The PDK used here is ASAP7 with modified .lib files: the timing, capacitance and power values were changed, while the .lef, .gds and wire RC files are unchanged. All results below are for the modified .lib, and differ from what the original PDK gives.

`src/rtl/alu_pkg.sv`:
```
// Shared definitions for the two-requester ALU arbiter:
// op codes, default widths and arbiter state encoding.
package alu_pkg;

  localparam int DEF_XLEN  = 32;
  localparam int DEF_TAG_W = 4;

  localparam logic [4:0] ALU_ADD  = 5'b00000;
  localparam logic [4:0] ALU_SUB  = 5'b00001;
  localparam logic [4:0] ALU_AND  = 5'b00010;
  localparam logic [4:0] ALU_OR   = 5'b00011;
  localparam logic [4:0] ALU_XOR  = 5'b00100;
  localparam logic [4:0] ALU_SLL  = 5'b00101;
  localparam logic [4:0] ALU_SRL  = 5'b00110;
  localparam logic [4:0] ALU_SRA  = 5'b00111;
  localparam logic [4:0] ALU_SLT  = 5'b01000;
  localparam logic [4:0] ALU_SLTU = 5'b01001;
  localparam logic [4:0] ALU_BEQ  = 5'b01010;
  localparam logic [4:0] ALU_BNE  = 5'b01011;
  localparam logic [4:0] ALU_BLT  = 5'b01100;
  localparam logic [4:0] ALU_BGE  = 5'b01101;
  localparam logic [4:0] ALU_BLTU = 5'b01110;
  localparam logic [4:0] ALU_BGEU = 5'b01111;
  localparam logic [4:0] ALU_LUI  = 5'b10000;
  localparam logic [4:0] ALU_JALR = 5'b10001;
  localparam logic [4:0] ALU_JAL  = 5'b10010;

  typedef enum logic [1:0] {
    ARB   = 2'd0,
    LOCK0 = 2'd1,
    LOCK1 = 2'd2
  } arb_state_e;

endpackage

```
`src/rtl/alu_share_arb_if.sv`:
```
// One requester's view of the shared ALU: request
// handshake plus its registered response slot.
interface alu_share_arb_if
  import alu_pkg::*;
#(
  parameter int XLEN  = DEF_XLEN,
  parameter int TAG_W = DEF_TAG_W
);

  logic             req_valid;
  logic             req_ready;
  logic [4:0]       req_op;
  logic [XLEN-1:0]  req_a;
  logic [XLEN-1:0]  req_b;
  logic [TAG_W-1:0] req_tag;
  logic             req_lock;
  logic             rsp_valid;
  logic             rsp_ready;
  logic [XLEN-1:0]  rsp_res;
  logic             rsp_flag;
  logic [TAG_W-1:0] rsp_tag;

  modport master (
    output req_valid, req_op, req_a, req_b,
    output req_tag, req_lock, rsp_ready,
    input  req_ready, rsp_valid, rsp_res,
    input  rsp_flag, rsp_tag
  );

  modport slave (
    input  req_valid, req_op, req_a, req_b,
    input  req_tag, req_lock, rsp_ready,
    output req_ready, rsp_valid, rsp_res,
    output rsp_flag, rsp_tag
  );

endinterface

```
`src/rtl/alu_rsp_slot.sv`:
```
// Single registered response entry; a load in the
// same cycle as a drain wins, so no bubble appears.
module alu_rsp_slot
  import alu_pkg::*;
#(
  parameter int XLEN  = DEF_XLEN,
  parameter int TAG_W = DEF_TAG_W
) (
  input  logic             clk,
  input  logic             rst_n,
  input  logic             load,
  input  logic             drain,
  input  logic [XLEN-1:0]  d_res,
  input  logic             d_flag,
  input  logic [TAG_W-1:0] d_tag,
  output logic             valid,
  output logic [XLEN-1:0]  res,
  output logic             flag,
  output logic [TAG_W-1:0] tag
);

  always_ff @(posedge clk or negedge rst_n) begin
    if (!rst_n) begin
      valid <= 1'b0;
      res   <= '0;
      flag  <= 1'b0;
      tag   <= '0;
    end else if (load) begin
      valid <= 1'b1;
      res   <= d_res;
      flag  <= d_flag;
      tag   <= d_tag;
    end else if (drain) begin
      valid <= 1'b0;
    end
  end

endmodule

```
`src/rtl/alu_share_arb.sv`:
```
// Round-robin arbiter sharing one combinational ALU
// between two requesters, with optional grant lock.
module alu_share_arb
  import alu_pkg::*;
#(
  parameter int XLEN  = DEF_XLEN,
  parameter int TAG_W = DEF_TAG_W
) (
  input  logic            clk,
  input  logic            rst_n,
  alu_share_arb_if.slave  p0,
  alu_share_arb_if.slave  p1,
  output logic [4:0]      alu_op_o,
  output logic [XLEN-1:0] alu_a_o,
  output logic [XLEN-1:0] alu_b_o,
  input  logic [XLEN-1:0] alu_res_i,
  input  logic            alu_flag_i
);

  arb_state_e state, state_nxt;
  logic rr_last;
  logic elig0, elig1;
  logic grant0, grant1;

  assign elig0 = p0.req_valid && (!p0.rsp_valid || p0.rsp_ready);
  assign elig1 = p1.req_valid && (!p1.rsp_valid || p1.rsp_ready);

  assign p0.req_ready = grant0;
  assign p1.req_ready = grant1;

  always_ff @(posedge clk or negedge rst_n) begin
    if (!rst_n) begin
      state   <= ARB;
      rr_last <= 1'b1;
    end else begin
      state <= state_nxt;
      if (grant0)      rr_last <= 1'b0;
      else if (grant1) rr_last <= 1'b1;
    end
  end

  // On a tie the requester that did not win last goes next
  always_comb begin
    grant0    = 1'b0;
    grant1    = 1'b0;
    state_nxt = state;
    unique case (state)
      ARB: begin
        if (elig0 && elig1) begin
          grant0 = rr_last;
          grant1 = !rr_last;
        end else begin
          grant0 = elig0;
          grant1 = elig1;
        end
        if (grant0 && p0.req_lock)
          state_nxt = LOCK0;
        else if (grant1 && p1.req_lock)
          state_nxt = LOCK1;
      end
      LOCK0: begin
        grant0 = elig0;
        if (grant0 && !p0.req_lock)
          state_nxt = ARB;
      end
      LOCK1: begin
        grant1 = elig1;
        if (grant1 && !p1.req_lock)
          state_nxt = ARB;
      end
      default: state_nxt = ARB;
    endcase
  end

  always_comb begin
    alu_op_o = ALU_ADD;
    alu_a_o  = '0;
    alu_b_o  = '0;
    unique case (1'b1)
      grant0: begin
        alu_op_o = p0.req_op;
        alu_a_o  = p0.req_a;
        alu_b_o  = p0.req_b;
      end
      grant1: begin
        alu_op_o = p1.req_op;
        alu_a_o  = p1.req_a;
        alu_b_o  = p1.req_b;
      end
      default: ;
    endcase
  end

  alu_rsp_slot #(.XLEN(XLEN), .TAG_W(TAG_W)) u_slot0 (
    .clk   (clk),
    .rst_n (rst_n),
    .load  (grant0),
    .drain (p0.rsp_ready),
    .d_res (alu_res_i),
    .d_flag(alu_flag_i),
    .d_tag (p0.req_tag),
    .valid (p0.rsp_valid),
    .res   (p0.rsp_res),
    .flag  (p0.rsp_flag),
    .tag   (p0.rsp_tag)
  );

  alu_rsp_slot #(.XLEN(XLEN), .TAG_W(TAG_W)) u_slot1 (
    .clk   (clk),
    .rst_n (rst_n),
    .load  (grant1),
    .drain (p1.rsp_ready),
    .d_res (alu_res_i),
    .d_flag(alu_flag_i),
    .d_tag (p1.req_tag),
    .valid (p1.rsp_valid),
    .res   (p1.rsp_res),
    .flag  (p1.rsp_flag),
    .tag   (p1.rsp_tag)
  );

endmodule

```
`src/flat_wrapper.sv`:
```
// flat-port wrapper written by rule: the top's interface ports become plain ports
module alu_share_arb_flat import alu_pkg::*;
#(
  parameter int XLEN  = DEF_XLEN,
  parameter int TAG_W = DEF_TAG_W
)
  (clk, rst_n, alu_op_o, alu_a_o, alu_b_o, alu_res_i, alu_flag_i, p0_req_valid, p0_req_op, p0_req_a, p0_req_b, p0_req_tag, p0_req_lock, p0_rsp_ready, p0_req_ready, p0_rsp_valid, p0_rsp_res, p0_rsp_flag, p0_rsp_tag, p1_req_valid, p1_req_op, p1_req_a, p1_req_b, p1_req_tag, p1_req_lock, p1_rsp_ready, p1_req_ready, p1_rsp_valid, p1_rsp_res, p1_rsp_flag, p1_rsp_tag);
  alu_share_arb_if #(.XLEN(XLEN), .TAG_W(TAG_W)) p0_i ();
  alu_share_arb_if #(.XLEN(XLEN), .TAG_W(TAG_W)) p1_i ();
  input  logic clk;
  input  logic rst_n;
  output logic [4:0] alu_op_o;
  output logic [XLEN-1:0] alu_a_o;
  output logic [XLEN-1:0] alu_b_o;
  input  logic [XLEN-1:0] alu_res_i;
  input  logic alu_flag_i;
  input wire logic [$bits(p0_i.req_valid)-1:0] p0_req_valid;
  input wire logic [$bits(p0_i.req_op)-1:0] p0_req_op;
  input wire logic [$bits(p0_i.req_a)-1:0] p0_req_a;
  input wire logic [$bits(p0_i.req_b)-1:0] p0_req_b;
  input wire logic [$bits(p0_i.req_tag)-1:0] p0_req_tag;
  input wire logic [$bits(p0_i.req_lock)-1:0] p0_req_lock;
  input wire logic [$bits(p0_i.rsp_ready)-1:0] p0_rsp_ready;
  output wire logic [$bits(p0_i.req_ready)-1:0] p0_req_ready;
  output wire logic [$bits(p0_i.rsp_valid)-1:0] p0_rsp_valid;
  output wire logic [$bits(p0_i.rsp_res)-1:0] p0_rsp_res;
  output wire logic [$bits(p0_i.rsp_flag)-1:0] p0_rsp_flag;
  output wire logic [$bits(p0_i.rsp_tag)-1:0] p0_rsp_tag;
  input wire logic [$bits(p1_i.req_valid)-1:0] p1_req_valid;
  input wire logic [$bits(p1_i.req_op)-1:0] p1_req_op;
  input wire logic [$bits(p1_i.req_a)-1:0] p1_req_a;
  input wire logic [$bits(p1_i.req_b)-1:0] p1_req_b;
  input wire logic [$bits(p1_i.req_tag)-1:0] p1_req_tag;
  input wire logic [$bits(p1_i.req_lock)-1:0] p1_req_lock;
  input wire logic [$bits(p1_i.rsp_ready)-1:0] p1_rsp_ready;
  output wire logic [$bits(p1_i.req_ready)-1:0] p1_req_ready;
  output wire logic [$bits(p1_i.rsp_valid)-1:0] p1_rsp_valid;
  output wire logic [$bits(p1_i.rsp_res)-1:0] p1_rsp_res;
  output wire logic [$bits(p1_i.rsp_flag)-1:0] p1_rsp_flag;
  output wire logic [$bits(p1_i.rsp_tag)-1:0] p1_rsp_tag;
  assign p0_i.req_valid = p0_req_valid;
  assign p0_i.req_op = p0_req_op;
  assign p0_i.req_a = p0_req_a;
  assign p0_i.req_b = p0_req_b;
  assign p0_i.req_tag = p0_req_tag;
  assign p0_i.req_lock = p0_req_lock;
  assign p0_i.rsp_ready = p0_rsp_ready;
  assign p0_req_ready = p0_i.req_ready;
  assign p0_rsp_valid = p0_i.rsp_valid;
  assign p0_rsp_res = p0_i.rsp_res;
  assign p0_rsp_flag = p0_i.rsp_flag;
  assign p0_rsp_tag = p0_i.rsp_tag;
  assign p1_i.req_valid = p1_req_valid;
  assign p1_i.req_op = p1_req_op;
  assign p1_i.req_a = p1_req_a;
  assign p1_i.req_b = p1_req_b;
  assign p1_i.req_tag = p1_req_tag;
  assign p1_i.req_lock = p1_req_lock;
  assign p1_i.rsp_ready = p1_rsp_ready;
  assign p1_req_ready = p1_i.req_ready;
  assign p1_rsp_valid = p1_i.rsp_valid;
  assign p1_rsp_res = p1_i.rsp_res;
  assign p1_rsp_flag = p1_i.rsp_flag;
  assign p1_rsp_tag = p1_i.rsp_tag;
  alu_share_arb #(.XLEN(XLEN), .TAG_W(TAG_W)) u_core (.clk(clk), .rst_n(rst_n), .p0(p0_i), .p1(p1_i), .alu_op_o(alu_op_o), .alu_a_o(alu_a_o), .alu_b_o(alu_b_o), .alu_res_i(alu_res_i), .alu_flag_i(alu_flag_i));
endmodule
```
`config.mk`:
```
export PLATFORM = asap7
export DESIGN_NAME = alu_share_arb_flat
export DESIGN_NICKNAME = d
export VERILOG_FILES = /design/src/rtl/alu_pkg.sv /design/src/rtl/alu_share_arb_if.sv /design/src/rtl/alu_rsp_slot.sv /design/src/rtl/alu_share_arb.sv /design/src/flat_wrapper.sv
export SDC_FILE = /design/constraint.sdc
export NUM_CORES = 1
export LEC_CHECK = 0
export BUFFER_PORTS_ARGS = -buffer_cell BUFx2_ASAP7_75t_R
export CAP_MARGIN = 20
export CORE_UTILIZATION = 45
export CORNER = TC
export CTS_CLUSTER_SIZE = 20
export DETAILED_ROUTE_END_ITERATION = 8
export PLACE_DENSITY = 0.79
export SYNTH_ARGS = -nofsm -noshare
export SYNTH_HDL_FRONTEND = slang
export SYNTH_SLANG_ARGS = --single-unit
export TC_NLDM_LIB_FILES = /design/modified/asap7sc7p5t_AO_RVT_TT_nldm_211120.lib /design/modified/asap7sc7p5t_INVBUF_RVT_TT_nldm_220122.lib /design/modified/asap7sc7p5t_OA_RVT_TT_nldm_211120.lib /design/modified/asap7sc7p5t_SIMPLE_RVT_TT_nldm_211120.lib /design/modified/asap7sc7p5t_SEQ_RVT_TT_nldm_220123.lib
```
`constraint.sdc`:
```
# times in ps, capacitances in fF
create_clock -name clk -period 820 [get_ports clk]
set_input_delay 164 -clock clk [delete_from_list [all_inputs] [get_ports clk]]
set_output_delay 164 -clock clk [all_outputs]
set_load 0.5 [all_outputs]
```
`asap7_excerpts/config.mk`:
```
# Some lines of asap7/config.mk
# A value set with ?= is a default, which the design's own settings replace.
export DONT_USE_CELLS          = *x1p*_ASAP7* *xp*_ASAP7*
export DONT_USE_CELLS          += SDF* ICG*
export PLACE_DENSITY ?= 0.60
export MIN_ROUTING_LAYER       ?= M2
export MIN_CLK_ROUTING_LAYER   ?= M4
export MAX_ROUTING_LAYER       ?= M7
```
`asap7_excerpts/tech.lef`:
```
# Some lines of asap7/lef/asap7_tech_1x_201209.lef
LAYER M1
  TYPE ROUTING ;
  DIRECTION VERTICAL ;
  PITCH 0.036 ;
  WIDTH 0.018 ;
END M1
LAYER M2
  TYPE ROUTING ;
  DIRECTION HORIZONTAL ;
  WIDTH 0.018 ;
  PITCH 0.045 0.036 ;
END M2
LAYER M3
  TYPE ROUTING ;
  DIRECTION VERTICAL ;
  PITCH 0.036 ;
  WIDTH 0.018 ;
END M3
LAYER M4
  TYPE ROUTING ;
  DIRECTION HORIZONTAL ;
  PITCH 0.048 ;
  WIDTH 0.024 ;
END M4
LAYER M5
  TYPE ROUTING ;
  DIRECTION VERTICAL ;
  PITCH 0.048 ;
  WIDTH 0.024 ;
END M5
LAYER M6
  TYPE ROUTING ;
  DIRECTION HORIZONTAL ;
  PITCH 0.064 ;
  WIDTH 0.032 ;
END M6
LAYER M7
  TYPE ROUTING ;
  DIRECTION VERTICAL ;
  PITCH 0.064 ;
  WIDTH 0.032 ;
  TYPE ROUTING ;
  DIRECTION VERTICAL ;
END M7
# Some lines of asap7/lef/asap7sc7p5t_28_R_1x_220121a.lef
SITE asap7sc7p5t
  CLASS CORE ;
  SIZE 0.054 BY 0.270 ;
END asap7sc7p5t
```
`asap7_excerpts/setRC.tcl`:
```
# Some lines of asap7/setRC.tcl
# kohm/um and fF/um, for estimates until the routed wires are extracted.
set_layer_rc -layer M2 -resistance 4.62311E-02 -capacitance 1.84542E-01
set_layer_rc -layer M3 -resistance 3.63251E-02 -capacitance 1.53955E-01
set_layer_rc -layer M4 -resistance 2.03083E-02 -capacitance 1.89434E-01
set_layer_rc -layer M5 -resistance 1.93005E-02 -capacitance 1.71593E-01
set_layer_rc -layer M6 -resistance 1.18619E-02 -capacitance 1.76146E-01
set_layer_rc -layer M7 -resistance 1.25311E-02 -capacitance 1.47030E-01
set_wire_rc -signal -resistance 3.23151E-02 -capacitance 1.73323E-01
set_wire_rc -clock -resistance 5.13971E-02 -capacitance 1.44549E-01
```
`asap7_excerpts/modified/cells.lib`:
```
/* Modified .lib (not the original ASAP7 values) */
/* Excerpt of the modified library that the flow read. Cells: for some kinds of gate, the type with
   the most instances after synthesis of the first run. Some cells of the worst setup path after
   synthesis of the first run are included. Delay tables are given for some arcs of that path, cut
   to the rows and columns near its slews and loads. Where several tables fit an arc's edges, the
   slowest sets its delay; tables that set no delay on this path are left out. The other tables are
   samples, cut to their first index points. Units and nominal conditions, the same in each file,
   are given once. Other cells, attributes and tables are omitted. */
/* /design/modified/asap7sc7p5t_AO_RVT_TT_nldm_211120.lib (modified) */
library (asap7sc7p5t_AO_RVT_TT_nldm_211120) {
  delay_model : table_lookup;
  capacitive_load_unit (1,ff);
  leakage_power_unit : "1pW";
  time_unit : "1ps";
  voltage_unit : "1V";
  nom_voltage : 0.7;
  lu_table_template (delay_template_7x7_x1) {
    variable_1 : input_net_transition;
    variable_2 : total_output_net_capacitance;
  }
  power_lut_template (power_template_7x7_x1) {
    variable_1 : input_transition_time;
    variable_2 : total_output_net_capacitance;
  }
  cell (AO21x1_ASAP7_75t_R) {
    area : 0.08748;
    leakage_power () {
      value : 124.973;
    }
    pin (Y) {
      direction : output;
      function : "(A1 * A2) + (B)";
      internal_power () {
        related_pin : "B";
        when : "(!A1 * !A2)";
        rise_power (power_template_7x7_x1) {
          index_1 ("5, 10");
          index_2 ("0.72, 1.44");
          values ( \
            "0.12634, 0.131408", \
            "0.12114, 0.125921" \
          );
        }
      }
    }
    pin (A1) {
      direction : input;
      capacitance : 0.511543;
      rise_capacitance : 0.511543;
      fall_capacitance : 0.503681;
    }
    pin (A2) {
      direction : input;
      capacitance : 0.524418;
      rise_capacitance : 0.524418;
      fall_capacitance : 0.524041;
    }
    pin (B) {
      direction : input;
      capacitance : 0.525078;
      rise_capacitance : 0.519349;
      fall_capacitance : 0.525078;
    }
  }
  cell (AO32x1_ASAP7_75t_R) {
    area : 0.11664;
    pin (Y) {
      direction : output;
      function : "(A1 * A2 * A3) + (B1 * B2)";
      timing () {
        related_pin : "B1";
        timing_sense : positive_unate;
        timing_type : combinational;
        when : "(A1 * A2 * !A3 * B2)";
        cell_rise (delay_template_7x7_x1) {
          index_1 ("5, 10");
          index_2 ("0.72, 1.44");
          values ( \
            "21.6742, 25.4351", \
            "23.1776, 26.9371" \
          );
        }
      }
    }
    pin (A1) {
      direction : input;
      capacitance : 0.462207;
      rise_capacitance : 0.45863;
      fall_capacitance : 0.462207;
    }
    pin (A2) {
      direction : input;
      capacitance : 0.383522;
      rise_capacitance : 0.383522;
      fall_capacitance : 0.380127;
    }
    pin (A3) {
      direction : input;
      capacitance : 0.428101;
      rise_capacitance : 0.428101;
      fall_capacitance : 0.424167;
    }
    pin (B1) {
      direction : input;
      capacitance : 0.407607;
      rise_capacitance : 0.407607;
      fall_capacitance : 0.407594;
    }
    pin (B2) {
      direction : input;
      capacitance : 0.369042;
      rise_capacitance : 0.369042;
      fall_capacitance : 0.363836;
    }
  }
}
/* /design/modified/asap7sc7p5t_INVBUF_RVT_TT_nldm_220122.lib (modified) */
library (asap7sc7p5t_INVBUF_RVT_TT_nldm_211120) {
  lu_table_template (delay_template_7x7_x1) {
    variable_1 : input_net_transition;
    variable_2 : total_output_net_capacitance;
  }
  power_lut_template (power_template_7x7_x1) {
    variable_1 : input_transition_time;
    variable_2 : total_output_net_capacitance;
  }
  cell (BUFx2_ASAP7_75t_R) {
    area : 0.0729;
    leakage_power () {
      value : 79.1271;
    }
    pin (Y) {
      direction : output;
      function : "A";
      internal_power () {
        related_pin : "A";
        rise_power (power_template_7x7_x1) {
          index_1 ("5, 10, 20");
          index_2 ("1.44, 2.88");
          values ( \
            "0.297186, 0.311398", \
            "0.290953, 0.303985", \
            "0.277979, 0.286298" \
          );
        }
      }
    }
    pin (A) {
      direction : input;
      capacitance : 0.758676;
      rise_capacitance : 0.758676;
      fall_capacitance : 0.758607;
    }
  }
  cell (BUFx6f_ASAP7_75t_R) {
    area : 0.1458;
    pin (Y) {
      direction : output;
      function : "A";
      timing () {
        related_pin : "A";
        timing_sense : positive_unate;
        timing_type : combinational;
        cell_fall (delay_template_7x7_x1) {
          index_1 ("5, 10, 20");
          index_2 ("5.76, 11.52");
          values ( \
            "13.7593, 16.6167", \
            "15.1515, 18.0147", \
            "17.844, 20.7075" \
          );
        }
      }
    }
    pin (A) {
      direction : input;
      capacitance : 1.70808;
      rise_capacitance : 1.7064;
      fall_capacitance : 1.70808;
    }
  }
  cell (INVx1_ASAP7_75t_R) {
    area : 0.04374;
    leakage_power () {
      value : 63.4369;
    }
    pin (Y) {
      direction : output;
      function : "!A";
    }
    pin (A) {
      direction : input;
      capacitance : 0.787309;
      rise_capacitance : 0.787309;
      fall_capacitance : 0.786952;
    }
  }
  cell (INVx4_ASAP7_75t_R) {
    area : 0.08748;
    pin (Y) {
      direction : output;
      function : "!A";
      timing () {
        related_pin : "A";
        timing_sense : negative_unate;
        timing_type : combinational;
        cell_rise (delay_template_7x7_x1) {
          index_1 ("20, 40");
          index_2 ("2.88, 5.76, 11.52");
          values ( \
            "9.0247, 12.1092, 16.9796", \
            "12.1209, 16.3673, 22.7032" \
          );
        }
      }
    }
    pin (A) {
      direction : input;
      capacitance : 2.96729;
      rise_capacitance : 2.96685;
      fall_capacitance : 2.96729;
    }
  }
}
/* /design/modified/asap7sc7p5t_OA_RVT_TT_nldm_211120.lib (modified) */
library (asap7sc7p5t_OA_RVT_TT_nldm_211120) {
  lu_table_template (delay_template_7x7_x1) {
    variable_1 : input_net_transition;
    variable_2 : total_output_net_capacitance;
  }
  cell (OA211x2_ASAP7_75t_R) {
    area : 0.11664;
    pin (Y) {
      direction : output;
      function : "(A1 * B * C) + (A2 * B * C)";
      timing () {
        related_pin : "B";
        timing_sense : positive_unate;
        timing_type : combinational;
        when : "(A1 * A2 * C)";
        cell_fall (delay_template_7x7_x1) {
          index_1 ("5, 10");
          index_2 ("1.44, 2.88");
          values ( \
            "33.3355, 37.1441", \
            "34.9936, 38.8342" \
          );
        }
      }
    }
    pin (A1) {
      direction : input;
      capacitance : 0.47833;
      rise_capacitance : 0.473461;
      fall_capacitance : 0.47833;
    }
    pin (A2) {
      direction : input;
      capacitance : 0.50657;
      rise_capacitance : 0.506318;
      fall_capacitance : 0.50657;
    }
    pin (B) {
      direction : input;
      capacitance : 0.385936;
      rise_capacitance : 0.385936;
      fall_capacitance : 0.379798;
    }
    pin (C) {
      direction : input;
      capacitance : 0.396365;
      rise_capacitance : 0.396365;
      fall_capacitance : 0.387939;
    }
  }
  cell (OA21x2_ASAP7_75t_R) {
    area : 0.10206;
    leakage_power () {
      value : 192.048;
    }
    pin (Y) {
      direction : output;
      function : "(A1 * B) + (A2 * B)";
    }
    pin (A1) {
      direction : input;
      capacitance : 0.54359;
      rise_capacitance : 0.536202;
      fall_capacitance : 0.54359;
    }
    pin (A2) {
      direction : input;
      capacitance : 0.573193;
      rise_capacitance : 0.572246;
      fall_capacitance : 0.573193;
    }
    pin (B) {
      direction : input;
      capacitance : 0.561201;
      rise_capacitance : 0.561201;
      fall_capacitance : 0.553809;
    }
  }
}
/* /design/modified/asap7sc7p5t_SIMPLE_RVT_TT_nldm_211120.lib (modified) */
library (asap7sc7p5t_SIMPLE_RVT_TT_nldm_211120) {
  lu_table_template (delay_template_7x7_x1) {
    variable_1 : input_net_transition;
    variable_2 : total_output_net_capacitance;
  }
  cell (AND2x2_ASAP7_75t_R) {
    area : 0.08748;
    leakage_power () {
      value : 124.322;
    }
    pin (Y) {
      direction : output;
      function : "(A * B)";
    }
    pin (A) {
      direction : input;
      capacitance : 0.526825;
      rise_capacitance : 0.526825;
      fall_capacitance : 0.512412;
    }
    pin (B) {
      direction : input;
      capacitance : 0.573691;
      rise_capacitance : 0.573367;
      fall_capacitance : 0.573691;
    }
  }
  cell (AND2x4_ASAP7_75t_R) {
    area : 0.1458;
    pin (Y) {
      direction : output;
      function : "(A * B)";
      timing () {
        related_pin : "B";
        timing_sense : positive_unate;
        timing_type : combinational;
        cell_fall (delay_template_7x7_x1) {
          index_1 ("10, 20");
          index_2 ("2.88, 5.76");
          values ( \
            "14.3662, 16.5733", \
            "16.9814, 19.1838" \
          );
        }
      }
    }
    pin (A) {
      direction : input;
      capacitance : 1.11487;
      rise_capacitance : 1.11487;
      fall_capacitance : 1.09015;
    }
    pin (B) {
      direction : input;
      capacitance : 1.07519;
      rise_capacitance : 1.07414;
      fall_capacitance : 1.07519;
    }
  }
  cell (NAND2x1_ASAP7_75t_R) {
    area : 0.08748;
    leakage_power () {
      value : 69.339;
    }
    pin (Y) {
      direction : output;
      function : "(!A) + (!B)";
      timing () {
        related_pin : "A";
        timing_sense : negative_unate;
        timing_type : combinational;
        cell_rise (delay_template_7x7_x1) {
          index_1 ("5, 10");
          index_2 ("0.72, 1.44, 2.88");
          values ( \
            "6.4338, 8.27161, 11.8561", \
            "7.49735, 9.39548, 12.968" \
          );
        }
      }
    }
    pin (A) {
      direction : input;
      capacitance : 1.0793;
      rise_capacitance : 1.0793;
      fall_capacitance : 1.03983;
    }
    pin (B) {
      direction : input;
      capacitance : 1.07946;
      rise_capacitance : 1.07784;
      fall_capacitance : 1.07946;
    }
  }
  cell (OR3x2_ASAP7_75t_R) {
    area : 0.10206;
    leakage_power () {
      value : 125.804;
    }
    pin (Y) {
      direction : output;
      function : "(A) + (B) + (C)";
      timing () {
        related_pin : "C";
        timing_sense : positive_unate;
        timing_type : combinational;
        cell_fall (delay_template_7x7_x1) {
          index_1 ("5, 10");
          index_2 ("2.88, 5.76");
          values ( \
            "39.9715, 46.715", \
            "41.1289, 47.8567" \
          );
        }
      }
    }
    pin (A) {
      direction : input;
      capacitance : 0.780727;
      rise_capacitance : 0.780727;
      fall_capacitance : 0.779746;
    }
    pin (B) {
      direction : input;
      capacitance : 0.727468;
      rise_capacitance : 0.712458;
      fall_capacitance : 0.727468;
    }
    pin (C) {
      direction : input;
      capacitance : 0.76622;
      rise_capacitance : 0.750941;
      fall_capacitance : 0.76622;
    }
  }
  cell (TIEHIx1_ASAP7_75t_R) {
    area : 0.04374;
    leakage_power () {
      value : 0.710235;
    }
    pin (H) {
      direction : output;
      function : "1";
    }
  }
}
/* /design/modified/asap7sc7p5t_SEQ_RVT_TT_nldm_220123.lib (modified) */
library (asap7sc7p5t_SEQ_RVT_TT_nldm_220123) {
  lu_table_template (delay_template_7x7) {
    variable_1 : input_net_transition;
    variable_2 : total_output_net_capacitance;
  }
  power_lut_template (passive_power_template_7x1) {
    variable_1 : input_transition_time;
  }
  cell (DFFASRHQNx1_ASAP7_75t_R) {
    area : 0.37908;
    leakage_power () {
      value : 187.561;
    }
    pin (QN) {
      direction : output;
      function : "IQN";
      timing () {
        related_pin : "CLK";
        timing_sense : non_unate;
        timing_type : rising_edge;
        cell_rise (delay_template_7x7) {
          index_1 ("5, 10, 20");
          index_2 ("0.72, 1.44");
          values ( \
            "30.7716, 33.8836", \
            "31.8064, 34.9174", \
            "33.8197, 36.941" \
          );
        }
      }
    }
    pin (CLK) {
      direction : input;
      capacitance : 0.634172;
      rise_capacitance : 0.634172;
      fall_capacitance : 0.631702;
      internal_power () {
        when : "(!D * !RESETN * !SETN * !QN)";
        rise_power (passive_power_template_7x1) {
          index_1 ("5, 10, 20");
          values ( \
            "0.475285, 0.470112, 0.461426" \
          );
        }
      }
    }
    pin (D) {
      direction : input;
      capacitance : 0.7695;
      rise_capacitance : 0.7695;
      fall_capacitance : 0.765494;
    }
    pin (RESETN) {
      direction : input;
      capacitance : 1.01351;
      rise_capacitance : 1.01351;
      fall_capacitance : 1.01013;
    }
    pin (SETN) {
      direction : input;
      capacitance : 1.47885;
      rise_capacitance : 1.47582;
      fall_capacitance : 1.47885;
    }
    ff (IQN,IQNN) {
      clear : "!SETN";
      clocked_on : "CLK";
      next_state : "!D";
      preset : "!RESETN";
    }
  }
}
```
(results with the modified .lib)
# Word-level counts from Yosys, hierarchy flattened
# Index checks and enable logic that the tools add are counted.
totals:
  reg_bits: 79
  latchBits: 0
  ramBits: 0
  romBits: 0
  inputBits: 187
  output_inout_bits: 147
  word_cells: 54
  n_memories: 0
op_classes:
  addsub: 0
  n_mul: 0
  div_mod_pow: 0
  magnitude_cmp: 0
  eq_ne: 5
  n_shift: 0
  muxes: 20
  bitwise: 0
  reduce_logical: 19
ops:
  columns: ["operator", "n"]
  rows:
  - ["$pmux 32 s2", 2]
  - ["$mux 1", 10]
  - ["$pmux 5 s2", 1]
  - ["$mux 2", 4]
  - ["$logic_and 1x1->1", 7]
  - ["$pmux 2 s3", 1]
  - ["$reduce_bool 2->1", 3]
  - ["$logic_not 1->1", 5]
  - ["$ne 2x1->1 const B", 2]
  - ["$pmux 1 s2", 2]
  - ["$ne 3x1->1 const B", 1]
  - ["$reduce_and 3->1", 1]
  - ["$eq 2x1->1 const B", 1]
  - ["$eq 2x2->1 const B", 1]
  - ["$logic_not 2->1", 1]
  - ["$logic_or 1x1->1", 2]

# Depth between registers and ports, before layout
# Gate-level depths: netlist of the first run.
depth:
  depth_word: 10
  mapped_depth: 9

# By module
# Synthesis of the first run repeated with hierarchy kept, for this count alone.
hier_totals:
  hier_cells: 504
  area_unflattened_um2: 66.660
modules_own_cells:
  columns: ["mod", "n_inst", "cells_per_inst", "area_per_inst_um2", "seq_area_each_um2"]
  rows:
  - ["alu_rsp_slot", 2, 161, 23.955, 14.405]
  - ["alu_share_arb", 1, 182, 18.750, 1.137]

# Least setup slack after synthesis of the first run
# OpenSTA, ideal clock, no wires.
synth_path:
  path_type: "input -> output"
  startpoint: "in p1_req_valid"
  endpoint: "out alu_a_o[29]"
  arrival_time_ps: 354.8
  t_required_ps: 656.0
  slack_ps: 301.2
  path_stages: 9
  n_path_buf: 4
  cell_sequence: "OA211x2 BUFx6f AND2x4 OR3x2 INVx4 BUFx12f BUFx6f AO32x1 BUFx3"
synth_via:
  elab_chain_cells: 6
  word_cells_on_any_way: 9
  cone_classes: "mux (7); reduce/logical (2)"
synth_rtl:
  columns: ["element", "line_no", "text"]
  rows:
  - ["start: declaration", "flat_wrapper.sv:29", "input wire logic [$bits(p1_i.req_valid)-1:0] p1_req_valid;"]
  - ["$logic_and 1x1->1 (*)", "alu_share_arb.sv:26", "assign elig1 = p1.req_valid && (!p1.rsp_valid || p1.rsp_ready);"]
  - ["$logic_and 1x1->1", "alu_share_arb.sv:49", "if (elig0 && elig1) begin"]
  - ["$mux 1", "alu_share_arb.sv:49", null]
  - ["$mux 1", "alu_share_arb.sv:47", "unique case (state)"]
  - ["$pmux 1 s2", "alu_share_arb.sv:47", null]
  - ["$pmux 32 s2 (*)", "alu_share_arb.sv:79", "unique case (1'b1)"]
  - ["end: declaration", "flat_wrapper.sv:13", "output logic [XLEN-1:0] alu_a_o;"]
# Every way passes the cells marked *; elsewhere a longest branch is shown, timed or not. The select of a mux whose other input is x is not followed.

# Worst setup path after layout of the first run
layout_path:
  startpoint: "in p1_req_valid"
  endpoint: "out alu_a_o[5]"
# The elaborated chain is that of the path after synthesis.

# Cells and area after synthesis of the first run, for the excerpt's cell types
synth_cell_usage:
  columns: ["cell_type", "n", "total_area_um2"]
  rows:
  - ["DFFASRHQNx1", 79, 29.947]
  - ["INVx1", 79, 3.455]
  - ["AO21x1", 75, 6.561]
  - ["BUFx2", 75, 5.468]
  - ["AO32x1", 69, 8.048]
  - ["AND2x2", 37, 3.237]
  - ["OA21x2", 5, 0.510]
  - ["BUFx6f", 4, 0.583]
  - ["OA211x2", 2, 0.233]
  - ["NAND2x1", 2, 0.175]
  - ["AND2x4", 1, 0.146]
  - ["OR3x2", 1, 0.102]
  - ["INVx4", 1, 0.087]
  - ["TIEHIx1", 1, 0.044]
  - ["types not in the excerpt (5)", 74, 6.765]
  - ["total", 505, 65.362]

# Worst setup path after synthesis of the first run, arc by arc
# OpenSTA, ideal clock, no wires.
synth_path_start:
  path_type: "input -> output"
  port_arrival_ps: 164.0
synth_path_arcs:
  columns: ["cell_type", "arc", "edges", "in_slew_ps", "fanout", "load_fF", "arc_delay_ps"]
  rows:
  - ["OA211x2", "B -> Y", "fall -> fall", 0.0, 1, 1.71, 32.4]
  - ["BUFx6f", "A -> Y", "fall -> fall", 15.7, 10, 8.18, 17.9]
  - ["AND2x4", "B -> Y", "fall -> fall", 10.7, 1, 0.77, 12.9]
  - ["OR3x2", "C -> Y", "fall -> fall", 4.8, 4, 5.24, 45.5]
  - ["INVx4", "A -> Y", "fall -> rise", 28.1, 8, 8.77, 16.7]
  - ["BUFx12f", "A -> Y", "rise -> rise", 20.7, 10, 7.97, 16.2]
  - ["BUFx6f", "A -> Y", "rise -> rise", 8.6, 10, 4.08, 12.9]
  - ["AO32x1", "B1 -> Y", "rise -> rise", 7.9, 1, 0.89, 23.4]
  - ["BUFx3", "A -> Y", "rise -> rise", 14.5, 1, 0.50, 12.9]
synth_capture:
  arrival_time_ps: 354.8
  t_required_ps: 656.0
  slack_ps: 301.2

(results with the modified .lib)
==> key figures, run 1 <==
Flow run
  – Max_cap viols: 0

STA
  – Tmin final: about 720 ps
  – Period utilisation layout: 0.875
  – Final clock skew: ~4.4 ps
  – Setup TNS: 0 ps
  – Worst Tran Pin Value: between 150 and 200 ps
  – Setup ws final: approximately 100 ps
  – Unrepaired setup endpoints after global routing: no
  – Normalized max-slew margin: 0.426
  – Final Max Tran Viols: 0
  – Final Hold Fails: 0
  – Setup Viol. Count Final: 0
  – Highest clock rate: between 1000 and 1500 MHz

Placement
  – Placed Area: 86.9 um^2
  – Post-DP HPWL: 1.56 mm
  – GPL Wtd Cong: 0.680
  – Buffers on Ports: 333
  – DP Worst Slack: 116 ps
  – Placed Instances: ~900

Worst setup path
  – Arrival @ worst endpoint: 553 ps
  – Reg2reg start: u_core.u_slot1.valid
  – Worst r2r dst: u_core.u_slot0.res[28]
  – Crit path max-delay family: compound AO/OA/AOI/OAI gates
  – CP Cell Sequence: BUFx2 > OA211x2 > AND2x4 > OR3x2 > INVx4 > AO32x1 > BUFx2
  – Startpoint types: input pin
  – Critical path type: input pin to primary output
  – Crit path buf inv count: 3
  – Worst-path fanout max: roughly 110
  – Cell mode on critical path: BUFx2
  – Critical Path Start: p1_req_valid
  – CP max stage delay: 89 ps
  – Slowest stage cell on the critical path: OR3x2
  – Crit end category: primary output
  – Setup slack, reg-to-reg: 408 ps
  – Worst EP required: approximately 660 ps
  – R2r worst-path depth: 6

Global route
  – Largest net degree at the start of global routing: between 100 and 150
  – Vias in the first global route: between 5000 and 6000
  – GRT overflow: 0
  – GRT Util Overall: 0.119
  – First-pass GRT wire length: slightly below 3 mm

Die
  – Die Wd: 14.1 um
  – Num rows: 44
  – Number of top-level pins: roughly 330
  – Die area: approximately 200 um^2
  – Core area: about 140 um^2
  – Vert. Die Dim: approximately 14 um
  – Initial Util: 0.459

Logic synthesis
  – Synth unique cells: 19
  – Async S/R FF share, synth: 1.00
  – Yosys top cell area share: 0.458
  – Ranking of synthesized cells by area: DFFASRHQNx1, AO32x1, AO21x1
  – Post-Syn Area: around 65 um^2
  – Sequential cell area fraction in the yosys report: 0.458
  – Commonest register cell after synthesis: DFFASRHQNx1
  – Synth cell count leaders: DFFASRHQNx1, INVx1, AO21x1, BUFx2, AO32x1
  – Number of synthesis warnings: 1
  – Cell accounting for the most synthesized area: DFFASRHQNx1
  – Synth Instances: 505
  – Syn_area_per_cell: 0.129 um^2
  – Yosys reg bits: between 70 and 80

Pwr
  – Power Dens Cells: between 10000 and 15000 mW/mm^2
  – Switch share: 0.268
  – Pwr Total: 0.906 mW
  – Static Leak: 46.4 nW
  – Combinational share of power: 0.470
  – Reg power frac: 0.400
  – Sw Pwr: between 0.2 and 0.25 mW
  – Int Power: approximately 0.66 mW
  – Peak supply drop: between 2 and 2.5 mV
  – Clk pwr share: 0.130

Drt
  – M3 wire length: around 870 um
  – M2 WL: ~600 um
  – Via count: 6175
  – First-pass DRT Iterations: 4
  – DRC: 0
  – DR WL M4: roughly 400 um
  – WL per Instance: approximately 2.2 um
  – Via/cell ratio: between 6 and 7
  – Post-route ant nets: 0
  – Final wirelength: ~2 mm
  – DRC marker count from the first detailed-route iteration: 233

CTS
  – CTS clock-pin slew for the worst setup and hold paths: 24 ps
  – Cts repair resizes: 0
  – Clock latency at the later pin of the worst-skew pair: between 50 and 60 ps
  – # H-tree levels: 3
  – Clock Sinks: between 70 and 80
  – Root Buffer: BUFx4
  – Hold buffers post-CTS: 0
  – Max clock buf depth: 2
  – Cts bufs inserted: 9
  – CTS tree: built
  – Post-CTS setup buffer count: 0

Layout
  – # diodes: 0
  – Area grow syn2layout: 36.3%
  – Share of cells above drive strength 1: 0.485
  – Final instance area: 89.1 um^2
  – Filler cells: about 770
  – Non-filler cells, final: between 900 and 1000
  – Layout Nets: 1007

Worst hold path
  – Source of the worst hold timing path: u_core.u_slot0.valid
  – Hold endpoint: u_core.u_slot0.valid
  – Hold Crit Class: register to register
  – Hold Path Depth: 1

Run status
  – Outcome: completed
## how the worst max path moves through the flow
stage / to / slack (ps) / cells past startpoint
3_5_place_dp: alu_b_o[10] / 116 / 7
6_report: alu_a_o[5] / 103 / 7
5_1_grt: alu_a_o[5] / 86 / 7
3_3_place_gp: alu_b_o[8] / 125 / 7
2_1_floorplan: alu_a_o[29] / 301 / 9
4_1_cts: alu_a_o[12] / 116 / 7
## power by group through the flow
stage	Clock, mW	Sequential [mW]	Combinational [mW]
final	0.118	0.363	0.426
after global routing	0.122	0.365	0.442
after CTS	0.118	0.363	0.427
after detailed placement	0	0.369	0.425
after global placement	0	0.368	0.422
after floorplan	0	0.366	0.319
## metrics by stage
step | hold WS (ps) | utilization
after CTS | 41.4 | 0.625
after global routing | 43.1 | 0.625
after global placement | 41.6 | 0.610
final | 41.7 | 0.625
after floorplan | 40.2 | -
after detailed placement | 41.8 | 0.610
## sequential cells by signal, summed over array words and instances (netlist names)
name and count:
u_core.rr_last 1, u_core.u_slot1.tag 4, u_core.u_slot1.res 32, u_core.u_slot0.tag 4
u_core.u_slot1.valid 1, u_core.u_slot0.res 32, u_core.state 2, u_core.u_slot1.flag 1
u_core.u_slot0.valid 1, u_core.u_slot0.flag 1
## cells in the final DEF, fill, tap and decap left out, types with 4 or more instances in the layout
| master | count |
|---|---|
| OA21x2 | 5 |
| AND3x1 | 37 |
| BUFx3 | 4 |
| OAI21x1 | 4 |
| TIEHIx1 | 79 |
| AO21x1 | 75 |
| DFFASRHQNx1 | 79 |
| INVx1 | 79 |
| BUFx4 | 9 |
| BUFx2 | 333 |
| AO32x1 | 69 |
| AND2x2 | 37 |
## kinds of logic (layout without fill, tap and decap cells)
logic type | Yosys count | after routing | share of synthesized area
and+or+nand+nor | 79 | 79 | 0.107
DFF | 79 | 79 | 0.458
other | 1 | 79 | 0.000669
buffers and inverters | 191 | 433 | 0.192
AOI/OAI and AO/OA | 155 | 155 | 0.242
## metal layers
layer  global-route usage  part of all wire  vias up
M7                      0                 0        -
M1                      -                 -     2211
M2                  0.241              0.29     3078
M3                  0.213              0.43      676
M4                 0.0759              0.19      210
M5                 0.0627             0.083        0
M6                      0                 0        0
## final cells by class
type	count	area (um^2)	share of cell area
Clock buffer	12	1.50	0.0169
Clock inverter	4	0.627	0.00704
Inverter	80	3.54	0.0398
Multi-Input combinational cell	234	22.8	0.256
Sequential cell	79	29.9	0.336
Tap cell	88	2.57	0.0288
Tie cell	79	3.46	0.0388
Timing Repair Buffer	337	24.6	0.276
Note: power is estimated with default switching activity, not from simulation.
==> inputs of run 2 (changes only) <==
ABC_AREA = 1   (was default)
PLACE_DENSITY = 0.73   (was 0.79)
(results with the modified .lib)
==> run 2 against run 1 <==
Against the previous run: the run now ends with slew limit unresolved; flip-flop and latch count unchanged; via count is 18% higher; register-to-register slack better by 51 ps; largest cell class is now multi-input gates; combinational power grew 54%; cell count up 27%; clock skew up 0.25 ps.
==> key figures, run 2 <==
STA
  – Worst Tran Pin Value: 409 ps
  – Final clock skew: ~4.7 ps
  – Setup ws final: around 180 ps
  – Setup TNS: 0 ps
  – Final Hold Fails: 0
  – Tmin final: 643 ps
  – Highest clock rate: approximately 1600 MHz
  – Normalized max-slew margin: -0.278
  – Setup Viol. Count Final: 0
  – Period utilisation layout: 0.784
  – Unrepaired setup endpoints after global routing: no
  – Final Max Tran Viols: 36

Logic synthesis
  – Cell accounting for the most synthesized area: NAND3x1
  – Async S/R FF share, synth: 1.00
  – Ranking of synthesized cells by area: NAND3x1, DFFASRHQNx1, NAND2x1
  – Yosys reg bits: 79
  – Sequential cell area fraction in the yosys report: 0.316
  – Xor and xnor fraction of the mapped netlist area: 0
  – Synth Instances: approximately 670
  – Synth unique cells: 19
  – Post-synthesis adder-cell area fraction: 0
  – Yosys top cell area share: 0.362
  – Most common cell in the netlist: NAND2x1
  – Number of synthesis warnings: 1
  – Syn_area_per_cell: 0.141 um^2
  – Largest family of logic cells by synthesized area: simple AND/OR/NAND/NOR gates
  – Post-Syn Area: approximately 95 um^2
  – Synth cell count leaders: NAND2x1, NAND3x1, INVx1
  – Post-synthesis simple-gate area fraction: 0.587
  – Commonest register cell after synthesis: DFFASRHQNx1
  – Compound-Gate Fraction of Synth Area: 0.00646

Pwr
  – Static Leak: around 55 nW
  – Peak supply drop: approximately 2.8 mV
  – Power Dens Cells: ~9200 mW/mm^2
  – Pwr Total: 1.14 mW

Drt
  – First-pass DRT Iterations: 4
  – WL per Instance: 1.97 um
  – Post-route ant nets: 0
  – DRC: 0
  – DRC marker count from the first detailed-route iteration: 205
  – Via count: approximately 7300
  – Via/cell ratio: between 6 and 7
  – Final wirelength: 2.29 mm

Global route
  – First-pass GRT wire length: 3.53 mm
  – Largest net degree at the start of global routing: 79
  – GRT overflow: 0
  – GRT Util Overall: 0.102
  – Vias in the first global route: slightly above 7000

Layout
  – Final instance area: around 120 um^2
  – Footprint of the multi-input gates: around 56 um^2
  – Area grow syn2layout: 31.0%
  – Non-filler cells, final: 1162
  – Register Area: between 20 and 30 um^2
  – Largest regs: u_core.u_slot0.res x32, u_core.u_slot1.res x32
  – Layout Nets: 1238
  – Leading cell types in the layout, fill and taps excluded: BUFx2, NAND2x1, NAND3x1
  – # diodes: 0
  – Share of cells above drive strength 1: 0.347
  – Filler cells: roughly 1100
  – Commonest non-fill, non-tap cell in the layout: BUFx2

Die
  – Initial Util: 0.458
  – Die Wd: roughly 17 um
  – Core area: a little over 200 um^2
  – Die area: about 270 um^2
  – Num rows: 53
  – Vert. Die Dim: between 15 and 20 um
  – Number of top-level pins: 334

Worst setup path
  – Cell mode on critical path: BUFx2
  – Crit path max-delay family: simple AND/OR/NAND/NOR gates
  – Critical path type: input pin to primary output
  – Startpoint types: input pin
  – Crit end category: primary output
  – Slowest stage cell on the critical path: NAND3x1
  – Worst EP required: around 660 ps
  – Setup slack, reg-to-reg: 459 ps
  – Worst-path fanout max: 78
  – CP max stage delay: 51 ps
  – CP Cell Sequence: BUFx2 > OAI21x1 > NOR2x2 > BUFx10 > NAND3x1 > NAND2x1 > BUFx2
  – Arrival @ worst endpoint: 479 ps
  – Crit path buf inv count: 3

Run status
  – Failing checks: slew limit
  – Outcome: complete, but fails checks

Placement
  – DP Worst Slack: about 240 ps
  – GPL Wtd Cong: about 0.62
  – Post-DP HPWL: approximately 1.7 mm
  – Buffers on Ports: roughly 330
  – Placed Instances: 1145
  – Placed Area: approximately 120 um^2

CTS
  – Post-CTS setup buffer count: 0
  – Cts repair resizes: 0
  – Root Buffer: BUFx4
  – Clock Sinks: between 70 and 80
  – # H-tree levels: 3
  – Max clock buf depth: 2
  – CTS tree: built
  – CTS clock-pin slew for the worst setup and hold paths: roughly 25 ps
  – Hold buffers post-CTS: 0
  – Clock latency at the later pin of the worst-skew pair: 53 ps
  – Cts bufs inserted: 9

Worst hold path
  – Hold Crit Class: register to register

Flow run
  – Max_cap viols: 0
[run 2: cell types whose count changed in the layout (fill, tap and decap cells not counted), moves of 4 or more]
| cell | delta |
|---|---|
| NAND2x1 | +221 |
| NAND3x1 | +214 |
| AO21x1 | -72 |
| AO32x1 | -69 |
| AND3x1 | -37 |
| AND2x2 | -35 |
| OA21x2 | -5 |
| INVx1 | +4 |
| NOR2x1 | +4 |
[run 2: worst reg2reg max path: stages (launching register included)]
cell,delay [ps]
DFFASRHQNx1,46
OAI21x1,29
NOR2x2,47
BUFx10,46
NAND3x1,179
NAND2x1,10
[run 2: final timing paths]
kind,from,end,depth (start not counted)
min in group asynchronous,rst_n,u_core.u_slot0.tag[3],1
worst max register to register,u_core.u_slot0.valid,u_core.u_slot0.res[21],5
worst max-delay path,p0_rsp_ready,alu_b_o[30],7
worst min register to register,u_core.u_slot0.res[17],u_core.u_slot0.res[17],3
worst min-delay path,u_core.u_slot0.res[17],u_core.u_slot0.res[17],3
max in group asynchronous,rst_n,u_core.u_slot1.res[2],2
[run 2: final cells by class]
class / count / area share
repair buffers: 342 / 0.208
well taps: 106 / 0.0249
inverters: 83 / 0.0292
clock inverters: 4 / 0.00317
tie cells: 79 / 0.0278
clock buffers: 12 / 0.0130
multi-input cells: 457 / 0.453
flip-flops and latches: 79 / 0.241
[run 2: kinds of logic after synthesis]
kind of cell           count (synthesis)
AOI/OAI and AO/OA                      6
other                                  1
buffers and inverters                136
DFF                                   79
and+or+nand+nor                      451
[run 2: power breakdown]
| group | leakage (nW) | internal [mW] | switching, mW | total, mW |
|---|---|---|---|---|
| clock | 1.84 | 0.0685 | 0.0556 | 0.124 |
| combinational | 44.3 | 0.339 | 0.315 | 0.654 |
| sequential | 8.75 | 0.339 | 0.0237 | 0.362 |
| total | 54.9 | 0.747 | 0.394 | 1.14 |
[run 2: through the flow]
stage	util	hold WS [ps]
4_1_cts	0.597	43.2
5_1_grt	0.599	44.1
3_5_place_dp	0.588	43.7
2_1_floorplan	-	42.3
3_3_place_gp	0.588	43.9
6_report	0.599	43.1
[run 2: metal layers]
metal  global-route usage  up-vias  routed length (um)
M2                  0.204     3817                 731
M3                  0.186      515                1020
M4                 0.0699      185                 366
M1                      -     2784                   -
M7                      0        -                   0
M6                      0        0                   0
M5                 0.0444        0                 174
